File: config.mk
export PLATFORM = asap7
export DESIGN_NAME = regfile_sb_flat
export DESIGN_NICKNAME = d
export VERILOG_FILES = /design/src/rtl/regfile_pkg.sv /design/src/rtl/regfile_sb_if.sv /design/src/rtl/rf_read_port.sv /design/src/rtl/regfile_sb.sv /design/src/flat_wrapper.sv
export SDC_FILE = /design/constraint.sdc
export NUM_CORES = 1
export LEC_CHECK = 0
export ABC_AREA = 1
export BUFFER_PORTS_ARGS = -buffer_cell BUFx2_ASAP7_75t_R
export CORE_ASPECT_RATIO = 1.5
export CORE_MARGIN = 1
export CORE_UTILIZATION = 45
export CORNER = BC
export CTS_BUF_LIST = BUFx4_ASAP7_75t_R
export CTS_CLUSTER_DIAMETER = 8
export CTS_CLUSTER_SIZE = 12
export DETAILED_ROUTE_END_ITERATION = 12
export PLACE_DENSITY = 0.67
export SLEW_MARGIN = 30
export SYNTH_ARGS = -nofsm -noshare
export SYNTH_HDL_FRONTEND = slang
export SYNTH_HIERARCHICAL = 1
export SYNTH_MINIMUM_KEEP_SIZE = 0
export SYNTH_SLANG_ARGS = --single-unit
File: constraint.sdc
# times in ps, capacitances in fF
create_clock -name clk -period 110 [get_ports clk]
set_input_delay 5.5 -clock clk [delete_from_list [all_inputs] [get_ports clk]]
set_output_delay 5.5 -clock clk [all_outputs]
set_load 2 [all_outputs]
File: src/rtl/regfile_pkg.sv
// ============================================================
// regfile_pkg : shared defaults and helpers for regfile_sb
// Rev 1.0
// ============================================================
`default_nettype none

package regfile_pkg;

  localparam int RF_DATA_W = 8;
  localparam int RF_ADDR_W = 3;

  function automatic int rf_depth(input int addr_w);
    return 1 << addr_w;
  endfunction

endpackage

`default_nettype wire

File: src/rtl/regfile_sb_if.sv
// ============================================================
// regfile_sb_if : write, scoreboard and read-port bundle for regfile_sb
// Rev 1.0
// ============================================================
`default_nettype none

interface regfile_sb_if
  import regfile_pkg::*;
#(
  parameter int DATA_W = RF_DATA_W,
  parameter int ADDR_W = RF_ADDR_W,
  parameter int NUM_RD = 2
);

  localparam int DEPTH = rf_depth(ADDR_W);

  logic                     wr_en;
  logic [ADDR_W-1:0]        wr_addr;
  logic [DATA_W-1:0]        wr_data;
  logic                     mark_en;
  logic [ADDR_W-1:0]        mark_addr;
  logic                     flush;
  logic [NUM_RD*ADDR_W-1:0] rd_addr;
  logic [NUM_RD*DATA_W-1:0] rd_data;
  logic [NUM_RD-1:0]        rd_busy;
  logic [DEPTH-1:0]         busy_vec;

  modport master (
    output wr_en, wr_addr, wr_data, mark_en, mark_addr, flush, rd_addr,
    input  rd_data, rd_busy, busy_vec
  );

  modport slave (
    input  wr_en, wr_addr, wr_data, mark_en, mark_addr, flush, rd_addr,
    output rd_data, rd_busy, busy_vec
  );

endinterface

`default_nettype wire

File: src/rtl/rf_read_port.sv
// ============================================================
// rf_read_port : one read port -- mux, bypass/zero override, busy view
// Rev 1.0
// ============================================================
`default_nettype none

module rf_read_port #(
  parameter int DATA_W   = 8,
  parameter int ADDR_W   = 3,
  parameter int DEPTH    = 8,
  parameter int ZERO_REG = 1,
  parameter int BYPASS   = 1
) (
  input  wire logic [DEPTH-1:0][DATA_W-1:0] regs,
  input  wire logic [DEPTH-1:0]             busy,
  input  wire logic                         wr_en,
  input  wire logic [ADDR_W-1:0]            wr_addr,
  input  wire logic [DATA_W-1:0]            wr_data,
  input  wire logic [ADDR_W-1:0]            rd_addr,
  output logic      [DATA_W-1:0]            rd_data,
  output logic                              rd_busy
);

  logic hit;

  always_comb begin
    hit     = wr_en && (wr_addr == rd_addr);
    rd_data = regs[rd_addr];
    rd_busy = busy[rd_addr];
    if ((BYPASS != 0) && hit) begin
      rd_data = wr_data;
      rd_busy = 1'b0;
    end
    // The hardwired zero wins even over a same-cycle write to r0.
    if ((ZERO_REG != 0) && (rd_addr == '0)) begin
      rd_data = '0;
    end
  end

endmodule

`default_nettype wire

File: src/rtl/regfile_sb.sv
// ============================================================
// regfile_sb : parametrised register file with per-register busy scoreboard
// Rev 1.0
// ============================================================
`default_nettype none

module regfile_sb
  import regfile_pkg::*;
#(
  parameter int DATA_W   = RF_DATA_W,
  parameter int ADDR_W   = RF_ADDR_W,
  parameter int NUM_RD   = 2,
  parameter int ZERO_REG = 1,
  parameter int BYPASS   = 1
) (
  input wire logic   clk,
  input wire logic   rst_n,
  regfile_sb_if.slave bus
);

  localparam int DEPTH = rf_depth(ADDR_W);

  logic [DEPTH-1:0][DATA_W-1:0]  regs;
  logic [DEPTH-1:0]              busy;
  logic [NUM_RD-1:0][DATA_W-1:0] port_data;
  logic                          wr_live;
  logic                          wr_drop;

  // A write presented while reset is held must not leak through the bypass path.
  assign wr_live = bus.wr_en & rst_n;
  assign wr_drop = (ZERO_REG != 0) && (bus.wr_addr == '0);

  always_ff @(posedge clk or negedge rst_n) begin
    if (!rst_n) begin
      regs <= '0;
    end else if (bus.wr_en && !wr_drop) begin
      regs[bus.wr_addr] <= bus.wr_data;
    end
  end

  always_ff @(posedge clk or negedge rst_n) begin
    if (!rst_n) begin
      busy <= '0;
    end else begin
      for (int r = 0; r < DEPTH; r++) begin
        if (bus.flush || ((ZERO_REG != 0) && (r == 0))) begin
          busy[r] <= 1'b0;
        end else if (bus.mark_en && (bus.mark_addr == ADDR_W'(r))) begin
          busy[r] <= 1'b1;
        end else if (bus.wr_en && (bus.wr_addr == ADDR_W'(r))) begin
          busy[r] <= 1'b0;
        end
      end
    end
  end

  for (genvar i = 0; i < NUM_RD; i++) begin : g_rd_port
    rf_read_port #(
      .DATA_W   (DATA_W),
      .ADDR_W   (ADDR_W),
      .DEPTH    (DEPTH),
      .ZERO_REG (ZERO_REG),
      .BYPASS   (BYPASS)
    ) u_port (
      .regs    (regs),
      .busy    (busy),
      .wr_en   (wr_live),
      .wr_addr (bus.wr_addr),
      .wr_data (bus.wr_data),
      .rd_addr (bus.rd_addr[i*ADDR_W +: ADDR_W]),
      .rd_data (port_data[i]),
      .rd_busy (bus.rd_busy[i])
    );
  end

  assign bus.rd_data  = port_data;
  assign bus.busy_vec = busy;

endmodule

`default_nettype wire

File: src/flat_wrapper.sv
// flat-port wrapper written by rule: the top's interface ports become plain ports
module regfile_sb_flat import regfile_pkg::*;
#(
  parameter int DATA_W   = RF_DATA_W,
  parameter int ADDR_W   = RF_ADDR_W,
  parameter int NUM_RD   = 2,
  parameter int ZERO_REG = 1,
  parameter int BYPASS   = 1
)
  (clk, rst_n, bus_wr_en, bus_wr_addr, bus_wr_data, bus_mark_en, bus_mark_addr, bus_flush, bus_rd_addr, bus_rd_data, bus_rd_busy, bus_busy_vec);
  regfile_sb_if #(.DATA_W(DATA_W), .ADDR_W(ADDR_W), .NUM_RD(NUM_RD)) bus_i ();
  input wire logic clk;
  input wire logic rst_n;
  input wire logic [$bits(bus_i.wr_en)-1:0] bus_wr_en;
  input wire logic [$bits(bus_i.wr_addr)-1:0] bus_wr_addr;
  input wire logic [$bits(bus_i.wr_data)-1:0] bus_wr_data;
  input wire logic [$bits(bus_i.mark_en)-1:0] bus_mark_en;
  input wire logic [$bits(bus_i.mark_addr)-1:0] bus_mark_addr;
  input wire logic [$bits(bus_i.flush)-1:0] bus_flush;
  input wire logic [$bits(bus_i.rd_addr)-1:0] bus_rd_addr;
  output wire logic [$bits(bus_i.rd_data)-1:0] bus_rd_data;
  output wire logic [$bits(bus_i.rd_busy)-1:0] bus_rd_busy;
  output wire logic [$bits(bus_i.busy_vec)-1:0] bus_busy_vec;
  assign bus_i.wr_en = bus_wr_en;
  assign bus_i.wr_addr = bus_wr_addr;
  assign bus_i.wr_data = bus_wr_data;
  assign bus_i.mark_en = bus_mark_en;
  assign bus_i.mark_addr = bus_mark_addr;
  assign bus_i.flush = bus_flush;
  assign bus_i.rd_addr = bus_rd_addr;
  assign bus_rd_data = bus_i.rd_data;
  assign bus_rd_busy = bus_i.rd_busy;
  assign bus_busy_vec = bus_i.busy_vec;
  regfile_sb #(.DATA_W(DATA_W), .ADDR_W(ADDR_W), .NUM_RD(NUM_RD), .ZERO_REG(ZERO_REG), .BYPASS(BYPASS)) u_core (.clk(clk), .rst_n(rst_n), .bus(bus_i));
endmodule
File: asap7_excerpts/config.mk
# Some lines of asap7/config.mk
# The design's config.mk overrides what is set with ?=.
export DONT_USE_CELLS          = *x1p*_ASAP7* *xp*_ASAP7*
export DONT_USE_CELLS          += SDF* ICG*
export MIN_ROUTING_LAYER       ?= M2
export MIN_CLK_ROUTING_LAYER   ?= M4
export MAX_ROUTING_LAYER       ?= M7
File: asap7_excerpts/tech.lef
# Some lines of asap7/lef/asap7_tech_1x_201209.lef
LAYER M1
  TYPE ROUTING ;
  DIRECTION VERTICAL ;
  PITCH 0.036 ;
  WIDTH 0.018 ;
END M1
LAYER M2
  TYPE ROUTING ;
  DIRECTION HORIZONTAL ;
  WIDTH 0.018 ;
  PITCH 0.045 0.036 ;
END M2
LAYER M3
  TYPE ROUTING ;
  DIRECTION VERTICAL ;
  PITCH 0.036 ;
  WIDTH 0.018 ;
END M3
LAYER M4
  TYPE ROUTING ;
  DIRECTION HORIZONTAL ;
  PITCH 0.048 ;
  WIDTH 0.024 ;
END M4
LAYER M5
  TYPE ROUTING ;
  DIRECTION VERTICAL ;
  PITCH 0.048 ;
  WIDTH 0.024 ;
END M5
LAYER M6
  TYPE ROUTING ;
  DIRECTION HORIZONTAL ;
  PITCH 0.064 ;
  WIDTH 0.032 ;
END M6
LAYER M7
  TYPE ROUTING ;
  DIRECTION VERTICAL ;
  PITCH 0.064 ;
  WIDTH 0.032 ;
  TYPE ROUTING ;
  DIRECTION VERTICAL ;
END M7
# Some lines of asap7/lef/asap7sc7p5t_28_R_1x_220121a.lef
SITE asap7sc7p5t
  CLASS CORE ;
  SIZE 0.054 BY 0.270 ;
END asap7sc7p5t
File: asap7_excerpts/setRC.tcl
# Some lines of asap7/setRC.tcl
# kohm/um and fF/um, for estimates until the routed wires are extracted.
set_layer_rc -layer M2 -resistance 4.62311E-02 -capacitance 1.84542E-01
set_layer_rc -layer M3 -resistance 3.63251E-02 -capacitance 1.53955E-01
set_layer_rc -layer M4 -resistance 2.03083E-02 -capacitance 1.89434E-01
set_layer_rc -layer M5 -resistance 1.93005E-02 -capacitance 1.71593E-01
set_layer_rc -layer M6 -resistance 1.18619E-02 -capacitance 1.76146E-01
set_layer_rc -layer M7 -resistance 1.25311E-02 -capacitance 1.47030E-01
set_wire_rc -signal -resistance 3.23151E-02 -capacitance 1.73323E-01
set_wire_rc -clock -resistance 5.13971E-02 -capacitance 1.44549E-01
File: asap7_excerpts/cells.lib
/* Parts of the Liberty data used for synthesis and timing (excerpt, values as in the source). It
   holds, for a selection of cell families, the type with the most instances after synthesis (run
   1). It also covers part of the worst setup path after layout (run 1). Some of that path's arcs
   have their delay table, in full. Units and nominal conditions, the same in each file, are given
   once. Other cells, attributes and tables are omitted. */
/* asap7/lib/NLDM/asap7sc7p5t_AO_RVT_FF_nldm_211120.lib.gz */
library (asap7sc7p5t_AO_RVT_FF_nldm_211120) {
  delay_model : table_lookup;
  capacitive_load_unit (1,ff);
  leakage_power_unit : "1pW";
  time_unit : "1ps";
  voltage_unit : "1V";
  nom_temperature : 0;
  nom_voltage : 0.77;
  operating_conditions (PVT_0P77V_0C) {
    process : 1;
    temperature : 0;
    voltage : 0.77;
  }
  cell (AOI21x1_ASAP7_75t_R) {
    area : 0.11664;
    leakage_power () {
      value : 80.7926;
    }
    pin (Y) {
      direction : output;
      function : "(!A1 * !B) + (!A2 * !B)";
      max_capacitance : 23.04;
    }
    pin (A1) {
      direction : input;
      capacitance : 1.23979;
    }
    pin (A2) {
      direction : input;
      capacitance : 1.08977;
    }
    pin (B) {
      direction : input;
      capacitance : 1.24162;
    }
  }
}
/* asap7/lib/NLDM/asap7sc7p5t_INVBUF_RVT_FF_nldm_220122.lib.gz */
library (asap7sc7p5t_INVBUF_RVT_FF_nldm_211120) {
  cell (INVx1_ASAP7_75t_R) {
    area : 0.04374;
    leakage_power () {
      value : 32.6162;
    }
    pin (Y) {
      direction : output;
      function : "!A";
      max_capacitance : 46.08;
    }
    pin (A) {
      direction : input;
      capacitance : 0.683716;
    }
  }
}
/* asap7/lib/NLDM/asap7sc7p5t_OA_RVT_FF_nldm_211120.lib.gz */
library (asap7sc7p5t_OA_RVT_FF_nldm_211120) {
  cell (OAI21x1_ASAP7_75t_R) {
    area : 0.11664;
    leakage_power () {
      value : 91.5746;
    }
    pin (Y) {
      direction : output;
      function : "(!A1 * !A2) + (!B)";
      max_capacitance : 46.08;
    }
    pin (A1) {
      direction : input;
      capacitance : 1.23921;
    }
    pin (A2) {
      direction : input;
      capacitance : 1.07892;
    }
    pin (B) {
      direction : input;
      capacitance : 1.37889;
    }
  }
}
/* asap7/lib/NLDM/asap7sc7p5t_SIMPLE_RVT_FF_nldm_211120.lib.gz */
library (asap7sc7p5t_SIMPLE_RVT_FF_nldm_250407) {
  lu_table_template (delay_template_7x7) {
    variable_1 : input_net_transition;
    variable_2 : total_output_net_capacitance;
  }
  cell (NAND2x1_ASAP7_75t_R) {
    area : 0.08748;
    cell_leakage_power : 73.0228;
    leakage_power () {
      value : 73.0228;
    }
    pin (Y) {
      direction : output;
      function : "(!A) + (!B)";
      max_capacitance : 46.08;
      timing () {
        related_pin : "A";
        timing_sense : negative_unate;
        timing_type : combinational;
        cell_fall (delay_template_7x7) {
          index_1 ("5, 10, 20, 40, 80, 160, 320");
          index_2 ("0.72, 1.44, 2.88, 5.76, 11.52, 23.04, 46.08");
          values ( \
            "5.66927, 7.16922, 10.1039, 15.9125, 27.5107, 50.6501, 96.9405", \
            "6.52672, 8.19198, 11.166, 17.006, 28.6087, 51.7564, 98.1068", \
            "7.63134, 9.55224, 12.9468, 19.0134, 30.6546, 53.8143, 100.117", \
            "8.94421, 11.3913, 15.4823, 22.4075, 34.6387, 57.8623, 104.193", \
            "9.953, 13.2663, 18.6856, 27.2252, 41.2865, 65.868, 112.31", \
            "9.6086, 14.2916, 21.6946, 33.1222, 50.7565, 79.1378, 128.274", \
            "6.20106, 12.6839, 22.9249, 38.5928, 61.92, 97.5273, 154.559" \
          );
        }
      }
    }
    pin (A) {
      direction : input;
      capacitance : 1.07898;
    }
    pin (B) {
      direction : input;
      capacitance : 1.08055;
    }
  }
  cell (NOR2x1_ASAP7_75t_R) {
    area : 0.08748;
    cell_leakage_power : 45.8729;
    leakage_power () {
      value : 45.8729;
    }
    pin (Y) {
      direction : output;
      function : "(!A * !B)";
      max_capacitance : 46.08;
      timing () {
        related_pin : "B";
        timing_sense : negative_unate;
        timing_type : combinational;
        cell_fall (delay_template_7x7) {
          index_1 ("5, 10, 20, 40, 80, 160, 320");
          index_2 ("0.72, 1.44, 2.88, 5.76, 11.52, 23.04, 46.08");
          values ( \
            "5.76459, 7.58798, 11.061, 17.8188, 31.1867, 57.8425, 111.108", \
            "7.09374, 9.07232, 12.5792, 19.3799, 32.7821, 59.4597, 112.744", \
            "8.81029, 11.4265, 15.6103, 22.5113, 35.9617, 62.696, 115.993", \
            "11.1162, 14.5169, 20.0074, 28.5541, 42.3803, 69.1332, 122.453", \
            "14.1667, 18.6409, 25.8586, 37.1815, 54.4579, 82.1005, 135.469", \
            "18.2503, 24.149, 33.5791, 48.4299, 71.3225, 106.142, 161.47", \
            "23.5388, 31.4111, 43.8414, 63.4648, 93.5587, 139.744, 209.659" \
          );
        }
      }
    }
    pin (A) {
      direction : input;
      capacitance : 1.08944;
    }
    pin (B) {
      direction : input;
      capacitance : 1.10419;
    }
  }
}
# After elaboration in Yosys (flattened, before gate mapping)
# Index checks and enable logic that the tools add are counted.
# W data, S select, Z words.
[word_totals] output_inout_bits=26 wordCells=103 reg_bits=71 in_bits=25
[classes] bitwise=1 n_reduce_logical=29 magnitude_cmp=4 n_eq_ne=16 mux=38
[op_table] cell="$bwmux W64" n=1
[op_table] cell="$mux W8" n=7
[op_table] cell="$bmux W8 S3" n=2
[op_table] cell="$mux W1" n=25
[op_table] cell="$demux W8 S3" n=1
[op_table] cell="$eq A3 B3 Y1 const B" n=8
[op_table] cell="$reduce_bool A3 Y1" n=7
[op_table] cell="$logic_and A1 B1 Y1" n=18
[op_table] cell="$eq A3 B2 Y1 const B" n=4
[op_table] cell="$lt A3 B4 Y1 const B" n=3
[op_table] cell="$logic_not A3 Y1" n=3
[op_table] cell="$bmux W1 S3" n=2
[op_table] cell="$eq A3 B1 Y1 const B" n=2
[op_table] cell="$eq A3 B3 Y1" n=2
[op_table] cell="$ge A3 B1 Y1 const B" n=1
[op_table] cell="$and A1 B1 Y1" n=1
[op_table] cell="$logic_not A1 Y1" n=1

# Longest topological paths before layout
# Gate-level depths: netlist (run 1).
[logic_depth] depth_word=5 depth_mapped=9 ltp_nobuf=7

# By module
# The synthesis (run 1) kept the hierarchy.
[by_module_without_submodules] module="regfile_sb" area_each_um2=51.861 seq_area_each_um2=23.882 cells_each=371 instances=1
[by_module_without_submodules] module="rf_read_port" area_each_um2=18.808 seq_area_each_um2=0.000 cells_each=203 instances=2

# Worst setup path before layout (run 1)
# OpenSTA, ideal clock, no wires.
[synth_timing] path_kind="reg-to-output" start="reg u_core.busy[6] (netlist: u_core/bus.busy_vec[6])" end="out bus_rd_busy[0]" n_path_buf=0 arrival_ps=110.1 setup_slack_ps=-5.6 required_time_ps=104.5 path_stages_with_launch=6 path_cell_list="DFFASRHQNx1 INVx1 OA21x2 OA21x2 OAI21x1 AOI21x1"
[synth_via] elab_chain_cells=3
[synth_lines] item="start: declaration" line="regfile_sb.sv:24" text="logic [DEPTH-1:0] busy;"
[synth_lines] item="start signal: assignment" line="regfile_sb.sv:43" text="busy <= '0;"
[synth_lines] item="start signal: indexed assignment" line="regfile_sb.sv:47" text="busy[r] <= 1'b0;"
[synth_lines] item="start signal: indexed assignment" line="regfile_sb.sv:49" text="busy[r] <= 1'b1;"
[synth_lines] item="$bmux W1 S3" line="rf_read_port.sv:29" text="rd_busy = busy[rd_addr];"
[synth_lines] item="$mux W1 (not written as such)" line="rf_read_port.sv:29"
[synth_lines] item="$mux W1" line="rf_read_port.sv:30" text="if ((BYPASS != 0) && hit) begin"
[synth_lines] item="end: declaration" line="flat_wrapper.sv:22" text="output wire logic [$bits(bus_i.rd_busy)-1:0] bus_rd_busy;"
# No other way between the ends. The select of a mux whose other input is x is not followed.

# Worst setup path in the final report (run 1)
[layout_timing] start="reg u_core/regs[26] (netlist bit)" end="out bus_rd_data[2]"
[layout_via] elab_chain_cells=4
[layout_lines] item="start: declaration" line="regfile_sb.sv:23" text="logic [DEPTH-1:0][DATA_W-1:0] regs;"
[layout_lines] item="start signal: indexed assignment" line="regfile_sb.sv:37" text="regs[bus.wr_addr] <= bus.wr_data;"
[layout_lines] item="$bmux W8 S3" line="rf_read_port.sv:28" text="rd_data = regs[rd_addr];"
[layout_lines] item="$mux W8 (not written as such)" line="rf_read_port.sv:28"
[layout_lines] item="$mux W8" line="rf_read_port.sv:30"
[layout_lines] item="$mux W8" line="rf_read_port.sv:35" text="if ((ZERO_REG != 0) && (rd_addr == '0)) begin"
[layout_lines] item="end: declaration" line="flat_wrapper.sv:21" text="output wire logic [$bits(bus_i.rd_data)-1:0] bus_rd_data;"
# No other way between the ends. The select of a mux whose other input is x is not followed.

# Cells and area after synthesis (run 1), for the excerpt's cell types
[synth_cell_usage] lib_cell="NAND2x1" n=136 total_area_um2=11.897
[synth_cell_usage] lib_cell="INVx1" n=120 total_area_um2=5.249
[synth_cell_usage] lib_cell="NOR2x1" n=118 total_area_um2=10.323
[synth_cell_usage] lib_cell="OAI21x1" n=81 total_area_um2=9.448
[synth_cell_usage] lib_cell="AOI21x1" n=77 total_area_um2=8.981
[synth_cell_usage] lib_cell="other types (21)" n=245 total_area_um2=43.580
[synth_cell_usage] lib_cell="total" n=777 total_area_um2=89.477

# Worst setup path after layout (run 1), arc by arc
# Loads are pin plus wire capacitance. Wire resistance can move a delay away from a plain table lookup.
[layout_launch] path_kind="reg-to-output" launch_clk_at_ps=47.2
[layout_arcs] lib_cell="DFFASRHQNx1" arc="CLK -> QN" edges="rise -> rise" input_wire_delay_ps=0.0 input_slew_ps=17.0 load_cap_fF=1.39 arc_delay_ps=43.6
[layout_arcs] lib_cell="INVx2" arc="A -> Y" edges="rise -> fall" input_wire_delay_ps=0.1 input_slew_ps=17.9 load_cap_fF=3.52 arc_delay_ps=10.1
[layout_arcs] lib_cell="NAND2x1" arc="B -> Y" edges="fall -> rise" input_wire_delay_ps=0.4 input_slew_ps=13.4 load_cap_fF=1.15 arc_delay_ps=9.9
[layout_arcs] lib_cell="NAND2x1" arc="A -> Y" edges="rise -> fall" input_wire_delay_ps=0.1 input_slew_ps=15.6 load_cap_fF=1.18 arc_delay_ps=8.3
[layout_arcs] lib_cell="NOR2x1" arc="B -> Y" edges="fall -> rise" input_wire_delay_ps=0.1 input_slew_ps=17.1 load_cap_fF=1.17 arc_delay_ps=10.2
[layout_arcs] lib_cell="NOR2x1" arc="A -> Y" edges="rise -> fall" input_wire_delay_ps=0.1 input_slew_ps=13.0 load_cap_fF=1.23 arc_delay_ps=10.5
[layout_arcs] lib_cell="AOI21x1" arc="A2 -> Y" edges="fall -> rise" input_wire_delay_ps=0.1 input_slew_ps=11.6 load_cap_fF=1.17 arc_delay_ps=10.3
[layout_arcs] lib_cell="NOR2x1" arc="B -> Y" edges="rise -> fall" input_wire_delay_ps=0.1 input_slew_ps=15.7 load_cap_fF=1.22 arc_delay_ps=9.6
[layout_arcs] lib_cell="BUFx3" arc="A -> Y" edges="fall -> fall" input_wire_delay_ps=0.2 input_slew_ps=12.6 load_cap_fF=2.12 arc_delay_ps=15.3
[layout_capture] arrival_ps=176.3 required_time_ps=104.5 setup_slack_ps=-71.8

==> results of run 1 <==
## worst max path at each step
stage | from | endpoint | slack (ps) | cells after the start
6_report | u_core/regs[26] | bus_rd_data[2] | -72 | 8
5_1_grt | u_core/regs[26] | bus_rd_data[10] | -80 | 8
4_1_cts | u_core/regs[57] | bus_rd_data[1] | -74 | 8
3_5_place_dp | bus_rd_addr[4] | bus_rd_data[13] | -37 | 7
3_3_place_gp | bus_rd_addr[4] | bus_rd_data[13] | -36 | 7
2_1_floorplan | bus_rd_addr[1] | bus_rd_data[0] | -3 | 7
## metal layers
metal,vias to the layer above,global-route usage
M6,0,0
M5,0,0.0254
M1,2805,-
M3,263,0.226
M4,46,0.0152
M7,-,0
M2,3705,0.206
## area by class of cell
type                    count  area [um^2]
fillers                  1128         79.7
well taps                 126         3.67
tie cells                  82         3.59
clock buffers               9        0.919
inverters                 130         6.68
clock inverters             7        0.496
flip-flops and latches     63         23.9
repair buffers            215         20.4
multi-input cells         537         55.4
## flip-flops by register name, indices dropped and copies added (netlist names)
register             flops
u_core/regs             56
u_core/bus.busy_vec      7
## power by group
| part | switching (W) | internal, W | leakage, nW |
|---|---|---|---|
| clock | 0.000346 | 0.000224 | 1.01 |
| sequential | 0.0000763 | 0.000926 | 7.28 |
| combinational | 0.000949 | 0.000752 | 57.0 |
## cells by family after synthesis
logic type,Yosys count,share of synthesized area
buffers and inverters,175,0.113
xor gates and xnor gates,6,0.0111
DFF,63,0.267
and+or+nand+nor,353,0.382
other,2,0.000978
AOI/OAI and AO/OA,178,0.226
## per-stage QoR
step	area [um^2]	setup WS, ps
global placement	108	-36.2
floorplan	93.8	-2.93
global route	115	-80.5
detailed placement	108	-36.6
finish	115	-71.8
CTS	114	-74.1
## critical path, delay by kind of cell, from the launching register on
kind	cells	cell delay, ps
compound gates	1	10
flops	1	44
simple gates	5	49
buf+inv	2	25
## synth_stat cells
master / count
BUFx2: 22
INVx6: 2
DFFASRHQNx1: 63
INVx1: 120
TIELOx1: 1
NOR3x1: 8
BUFx4f: 3
OA21x2: 4
BUFx6f: 7
XOR2x1: 2
OR2x2: 4
BUFx3: 13
NOR2x1: 118
NAND3x1: 24
INVx4: 1
NAND2x2: 11
NAND2x1: 136
TIEHIx1: 1
AOI21x1: 77
AND2x2: 47
INVx3: 3
OAI21x1: 81
NOR2x2: 5
XOR2x2: 4
INVx2: 4
AO21x1: 16
## what timing repair did
item                                   in CTS  in global routing
cloned                                      0                  0
endpoints found under the hold margin      67                  0
hold buffers                               41                  0
pin swaps                                  68                 37
setup endpoints to repair                  25                 34
resized for setup                          48                 22
setup buffers                              12                  5
==> flow_summary.json, run 1 <==
{
  "status": "finished, violations left",
  "violations": "negative setup slack",
  "synth_area_leaders": "DFFASRHQNx1 (27%), NAND2x1 (13%), NOR2x1 (12%)",
  "critPathKind": "reg -> out",
  "drtIter0Drc": 71,
  "gp_congestion": 0.560,
  "initial_core_util": 0.459,
  "fin_util": 0.591,
  "highest_layer": "M5",
  "arrival_ps": 176,
  "grt_max_degree": 64,
  "yosys.area.top_type_share": 0.267,
  "first_global_vias": 6337,
  "layout-drive-gt1-share": 0.344,
  "clkLatencyLatePin_ps": 47,
  "placed_cells": 1099,
  "path_common_cell": "NOR2x1",
  "wl_m2_um": 691,
  "ys_ff_latch": 63,
  "ant_nets": 0,
  "yosys.area.top_type": "DFFASRHQNx1",
  "place.port_buffers": 49,
  "track_usage": 0.0984,
  "finalCritPeriodShare": 1.65,
  "vias": 6819,
  "slew_headroom": 0.542,
  "r2r-end": "u_core/bus.busy_vec[4]",
  "startpoint_type": "flip-flop",
  "clock-skew-final_ps": 0,
  "wl_m3_mm": 1.13,
  "ff2ff_path_depth": 5,
  "wirelength_mm": 2.01,
  "die_w_um": 13.5,
  "holdPathStages": 4,
  "cp-end-kind": "output port",
  "final_common_cell": "NAND2x1",
  "tightest_slew_ps": 147,
  "min_period_ps": 182,
  "drc_errors": 0,
  "power_w": 0.00327,
  "core_um2": 195,
  "crit_chain": "INVx2 -> NAND2x1 -> NAND2x1 -> NOR2x1 -> NOR2x1 -> AOI21x1 -> NOR2x1 -> BUFx3",
  "wl_per_cell_um": 1.72,
  "layout_common_cells": "NAND2x1 (136), NOR2x1 (118), BUFx3 (106)",
  "cp_slowest_cell": "DFFASRHQNx1",
  "rsz0062_at_grt": "true",
  "r2r-start": "u_core/bus.busy_vec[4]",
  "yosysWarnings": 35,
  "numClockSinks": 63,
  "setup_viol": 28,
  "crit_path_max_fanout": 3,
  "route.m4.wl_um": 124,
  "clockBufferDepth": 2,
  "hold_ws_ps": 2.56,
  "seq_area_frac_synth": 0.267,
  "whs_endpoint": "u_core/regs[42]",
  "synthCells": 777,
  "fin_cells": 1169,
  "peakVddDrop_v": 0.00800,
  "hold_start": "bus_wr_data[2]",
  "cts_root_buf": "BUFx4",
  "firstDrtPassIters": 4,
  "n_antenna_cell": 0,
  "slowest_delay_ps": 44,
  "power_density_nw_per_um2": 28400,
  "slew_viol_final": 0,
  "timing.fmax_mhz": 5500,
  "htreeDepth": 3,
  "fin_nets": 1063,
  "via_per_inst": 5.83,
  "overflow": 0,
  "fin_ws_ps": -71.8,
  "die_y_um": 19.3,
  "min_path_type": "in -> reg",
  "p_leak_nw": 65.3,
  "avgSynthCellArea_um2": 0.115,
  "io_pins": 51,
  "syn_area_um2": 89.5,
  "rows": 63,
  "dp_hpwl_mm": 1.56,
  "tritoncts": "done",
  "cap_violations": 0,
  "required_ps": 105,
  "tns_ps": -1425,
  "hold_viol_final": 0,
  "area.growth.synth_to_final_pct": 28.6,
  "clk_pin_slew_worst_paths_ps": 17,
  "dieArea_um2": 260,
  "numCtsBuffers": 9,
  "grt_pass1_wl_mm": 3.17,
  "rrSetupSlack_ps": -2,
  "yosysUniqueCellTypes": 26
}
Power figures use the tool's default switching activity.
==> run 2, diff against run 1 <==
- SYNTH_HIERARCHICAL: 1 -> default
- SYNTH_MINIMUM_KEEP_SIZE: 0 -> default
==> run 2 against run 1 <==
Effect of this change:
- the flow still finishes with violations (negative setup slack)
- first-iteration DRC count rose by 70%
- core utilization increased by 2.5 points
- hold slack worse by 0.12 ps
- largest cell class unchanged
==> flow_summary.json, run 2 <==
{
  "status": "finished, violations left",
  "violations": "negative setup slack",
  "slowest_delay_ps": 48,
  "p_clk_frac": 0.199,
  "p_int_w": 0.00192,
  "combPwrFrac": 0.446,
  "final_common_cell": "BUFx3",
  "clkLatencyLatePin_ps": 46,
  "hold_start": "bus_wr_data[1]",
  "path_common_cell": "OA21x2",
  "synth_ff_type": "DFFASRHQNx1",
  "area.growth.synth_to_final_pct": 34.2,
  "initial_core_util": 0.459,
  "wl_m3_mm": 1.03,
  "crit_chain": "INVx2 -> OA21x2 -> OA21x2 -> OAI21x1 -> AOI21x1 -> BUFx3",
  "holdPathStages": 4,
  "placed_cells": 872,
  "numClockSinks": 63,
  "hold_viol_final": 0,
  "dp_hpwl_mm": 1.42,
  "largest_reg_flops": 56,
  "required_ps": 105,
  "r2r-end": "u_core.bus.busy_vec[6]",
  "r2r-start": "u_core.bus.busy_vec[6]",
  "syn_area_um2": 70.8,
  "rrSetupSlack_ps": -11,
  "grt_max_degree": 44,
  "io_pins": 51,
  "power_density_nw_per_um2": 32600,
  "pwr-share-seq": 0.355,
  "vias": 5944,
  "async_reset_ff_frac": 1.00,
  "overflow": 0,
  "wirelength_mm": 1.84,
  "finalCritPeriodShare": 1.64,
  "die_y_um": 17.4,
  "final_cell_area_um2": 95.0,
  "yosys.area.top_type_share": 0.337,
  "fillers": 868,
  "drc_errors": 0,
  "firstDrtPassIters": 2,
  "slew_headroom": 0.607,
  "synth_most_common_cell": "NOR2x1",
  "synth_area_leaders": "DFFASRHQNx1 (34%), NOR2x1 (12%), AOI21x1 (11%)",
  "slew_viol_final": 0,
  "arrival_ps": 175,
  "clockBufferDepth": 2,
  "synthCells": 554,
  "wl_per_cell_um": 1.98,
  "yosysWarnings": 1,
  "cts_root_buf": "BUFx4",
  "rows": 56,
  "avgSynthCellArea_um2": 0.128,
  "rsz0062_at_grt": "true",
  "clock-skew-final_ps": 0,
  "top_register": "u_core.regs",
  "crit_path_max_fanout": 3,
  "fin_nets": 836,
  "htreeDepth": 3,
  "cp-end-kind": "output port",
  "place.port_buffers": 49,
  "whs_endpoint": "u_core.regs[9]",
  "tritoncts": "done",
  "numCtsBuffers": 9,
  "die_w_um": 12.2,
  "setup_viol": 30,
  "tightest_slew_ps": 126,
  "cp_slowest_cell": "DFFASRHQNx1",
  "min_path_type": "in -> reg",
  "tns_ps": -1416,
  "via_per_inst": 6.41,
  "swShare": 0.381,
  "timing.fmax_mhz": 5550,
  "startpoint_type": "flip-flop",
  "n_antenna_cell": 0,
  "yosys.area.top_type": "DFFASRHQNx1",
  "fin_cells": 928,
  "seq_area_frac_synth": 0.337,
  "ff2ff_path_depth": 4,
  "drtIter0Drc": 121,
  "power_w": 0.00310,
  "grt_pass1_wl_mm": 2.89,
  "core_um2": 154,
  "gp_congestion": 0.594,
  "fin_ws_ps": -70.3,
  "first_global_vias": 5569,
  "wl_m2_um": 612,
  "highest_layer": "M5",
  "peakVddDrop_v": 0.00908,
  "clk_pin_slew_worst_paths_ps": 19,
  "cap_violations": 0,
  "place_area_um2": 89.7,
  "track_usage": 0.109,
  "ant_nets": 0,
  "route.m4.wl_um": 169,
  "layout_common_cells": "BUFx3 (138), NOR2x1 (98), AOI21x1 (67)",
  "startpoint": "u_core.bus.busy_vec[4]",
  "synth_top_cells_by_count": "NOR2x1 (98), AOI21x1 (67), DFFASRHQNx1 (63), AO21x1 (61), OAI21x1 (57)",
  "p_leak_nw": 52.0,
  "yosysUniqueCellTypes": 29,
  "min_period_ps": 180,
  "critPathKind": "reg -> out",
  "dieArea_um2": 212,
  "ys_ff_latch": 63,
  "layout-drive-gt1-share": 0.381,
  "switching_power_w": 0.00118
}
run 2: worst max-delay path: cells and delay by family (launching register included):
family	cells	cell delay (ps)
DFF	1	48
AOI/OAI and AO/OA	4	51
buffers and inverters	2	27
run 2: through the flow:
step           hold WS (ps)  worst slack [ps]  utilization
2_1_floorplan         -11.4             -15.3            -
3_3_place_gp           33.6             -33.6        0.581
3_5_place_dp           33.6             -34.8        0.581
4_1_cts              0.0680             -70.5        0.617
5_1_grt               0.198             -76.5        0.615
6_report               2.44             -70.3        0.615
run 2: how the worst max path moves through the flow:
stage / slack, ps / endpoint
final: -70 / bus_rd_busy[1]
after global routing: -76 / bus_rd_busy[1]
after CTS: -71 / bus_rd_busy[1]
after detailed placement: -35 / bus_rd_data[0]
after global placement: -34 / bus_rd_data[0]
after floorplan: -15 / bus_rd_busy[1]
run 2: per-layer routing:
metal / vias up / track usage
M1: 2257 / -
M2: 3312 / 0.230
M3: 354 / 0.247
M4: 21 / 0.0245
M5: 0 / 0.0227
M6: 0 / 0
M7: - / 0
run 2: cells by family (layout without fill, tap and decap cells):
logic type | count (synthesis) | count (layout) | synth area share
xor+xnor | 6 | 6 | 0.0140
flops | 63 | 63 | 0.337
simple gates | 176 | 176 | 0.229
compound gates | 214 | 214 | 0.323
other cells | 2 | 64 | 0.00124
buf+inv | 93 | 293 | 0.0956
run 2: power groups by stage:
stage | registers, W | clock network [W] | logic, W
2_1_floorplan | 0.00112 | 0 | 0.000849
3_3_place_gp | 0.00112 | 0 | 0.00130
3_5_place_dp | 0.00112 | 0 | 0.00131
4_1_cts | 0.00110 | 0.000617 | 0.00140
5_1_grt | 0.00111 | 0.000643 | 0.00144
6_report | 0.00110 | 0.000616 | 0.00138
run 2: layout make-up:
type,count,area [um^2],share of cell area
clock buffers,11,1.12,0.0118
clock inverters,5,0.408,0.00430
inverters,52,2.74,0.0289
multi-input cells,396,40.2,0.424
flip-flops and latches,63,23.9,0.251
well taps,112,3.27,0.0344
tie cells,64,2.80,0.0295
repair buffers,225,20.5,0.216
run 2: what timing repair did:
action                                 4_1_cts  5_1_grt
setup endpoints to repair                   27       37
setup buffers                               14        5
endpoints found under the hold margin       83        1
resized for setup                           33        3
pin swaps                                   79       19
hold buffers                                33        1
==> run 3, diff against run 2 <==
- CORE_UTILIZATION: 45 -> 56
- PLACE_DENSITY: 0.67 -> 0.81
==> run 3 against run 2 <==
Effect of this change:
- the flow still finishes with violations (negative setup slack)
- final cell count decreased by 0.97%
- global-route usage increased by 3.3 points
- sequential share of layout area grew 0.077 points
- largest power group unchanged
- highest routed layer unchanged
==> flow_summary.json, run 3 (synthesized netlist as in run 2, its figures left out) <==
{
  "status": "finished, violations left",
  "violations": "negative setup slack",
  "pwr-share-seq": 0.359,
  "dp_hpwl_mm": 1.45,
  "cap_violations": 0,
  "slew_viol_final": 0,
  "tightest_slew_ps": 92.0,
  "dieArea_um2": 176,
  "track_usage": 0.142,
  "power_density_nw_per_um2": 32500,
  "arrival_ps": 176,
  "io_pins": 51,
  "clockBufferDepth": 2,
  "fin_ws_ps": -71.1,
  "grt_max_degree": 30,
  "power_w": 0.00307,
  "cts_root_buf": "BUFx4",
  "clk_pin_slew_worst_paths_ps": 17,
  "clock-skew-final_ps": 0,
  "die_w_um": 11.2,
  "drc_errors": 0,
  "crit_path_max_fanout": 3,
  "first_global_vias": 5950,
  "p_leak_nw": 52.2,
  "numCtsBuffers": 9,
  "swShare": 0.389,
  "tritoncts": "done",
  "n_antenna_cell": 0,
  "ant_nets": 0,
  "startpoint_type": "flip-flop",
  "gp_congestion": 0.607,
  "wirelength_mm": 1.97,
  "numClockSinks": 63,
  "firstDrtPassIters": 4,
  "combPwrFrac": 0.454,
  "clkLatencyLatePin_ps": 47,
  "critPathKind": "reg -> out",
  "hold_ws_ps": 3.03,
  "top_register": "u_core.regs",
  "area.growth.synth_to_final_pct": 33.8,
  "die_y_um": 15.8,
  "wl_per_cell_um": 2.15,
  "finalCritPeriodShare": 1.65,
  "layout-drive-gt1-share": 0.383,
  "hold_viol_final": 0,
  "min_path_type": "in -> reg",
  "final_common_cell": "BUFx3",
  "layout_common_cells": "BUFx3 (140), NOR2x1 (98), AOI21x1 (67)",
  "rsz0062_at_grt": "true",
  "setup_viol": 33,
  "initial_core_util": 0.574,
  "overflow": 0,
  "drtIter0Drc": 77,
  "cp-end-kind": "output port",
  "htreeDepth": 3,
  "fillers": 555,
  "rows": 50,
  "slew_headroom": 0.712,
  "min_period_ps": 181,
  "via_per_inst": 6.75,
  "switching_power_w": 0.00120,
  "fin_nets": 839,
  "peakVddDrop_v": 0.0112,
  "required_ps": 105,
  "p_clk_frac": 0.186,
  "largest_reg_flops": 56,
  "place.port_buffers": 49,
  "timing.fmax_mhz": 5520,
  "core_um2": 123,
  "grt_pass1_wl_mm": 3.06,
  "vias": 6206,
  "p_int_w": 0.00188
}
[run 3: critical path: stages (launching register included)]
cell         delay [ps]
DFFASRHQNx1          48
INVx2                12
OA21x2               17
OA21x2               16
OAI21x1               8
AOI21x1              10
BUFx3                15
[run 3: worst paths after layout]
kind	start	to	slack, ps	depth (start not counted)
worst max-delay path	u_core.bus.busy_vec[4]	bus_rd_busy[1]	-71	6
worst min-delay path	bus_wr_data[7]	u_core.regs[15]	3	4
worst min register to register	u_core.regs[10]	u_core.regs[10]	54	2
worst max register to register	u_core.bus.busy_vec[6]	u_core.bus.busy_vec[6]	-12	4
min in group asynchronous	rst_n	u_core.regs[12]	5	4
max in group asynchronous	rst_n	u_core.regs[24]	38	5
[run 3: repair_timing]
item,in CTS,in global routing
setup buffers,21,8
endpoints found under the hold margin,97,1
hold buffers,35,1
endpoints found under the setup margin,27,41
resized for setup,33,1
pin swaps,73,21
[run 3: cell type report]
class	instances	area (um^2)	area share
clock buffers	9	0.919	0.00970
clock inverters	7	0.496	0.00524
inverters	52	2.74	0.0289
multi-input cells	396	40.2	0.425
flip-flops and latches	63	23.9	0.252
well taps	100	2.92	0.0308
tie cells	64	2.80	0.0296
repair buffers	228	20.7	0.219
[run 3: metal layers]
metal / vias up / GRT usage / routed length [um]
M4: 71 / 0.0335 / 223
M5: 0 / 0.0526 / 104
M3: 514 / 0.331 / 1110
M6: 0 / 0 / 0
M7: - / 0 / 0
M2: 3357 / 0.267 / 540
M1: 2264 / - / -
[run 3: power by group through the flow]
stage / Clock (W) / Combinational (W) / Sequential [W]
CTS: 0.000567 / 0.00140 / 0.00110
detailed placement: 0 / 0.00130 / 0.00113
global placement: 0 / 0.00128 / 0.00112
finish: 0.000573 / 0.00140 / 0.00110
floorplan: 0 / 0.000849 / 0.00112
global route: 0.000600 / 0.00144 / 0.00111
[run 3: through the flow]
step	setup TNS, ps	std cells	area [um^2]	utilization	setup slack, ps
floorplan	-130	616	74.4	-	-15.3
detailed placement	-1765	855	89.0	0.722	-34.7
finish	-1492	919	94.7	0.769	-71.1
global route	-1645	919	94.7	0.769	-76.4
global placement	-1635	855	89.0	0.722	-33.7
CTS	-1466	922	94.9	0.771	-70.2
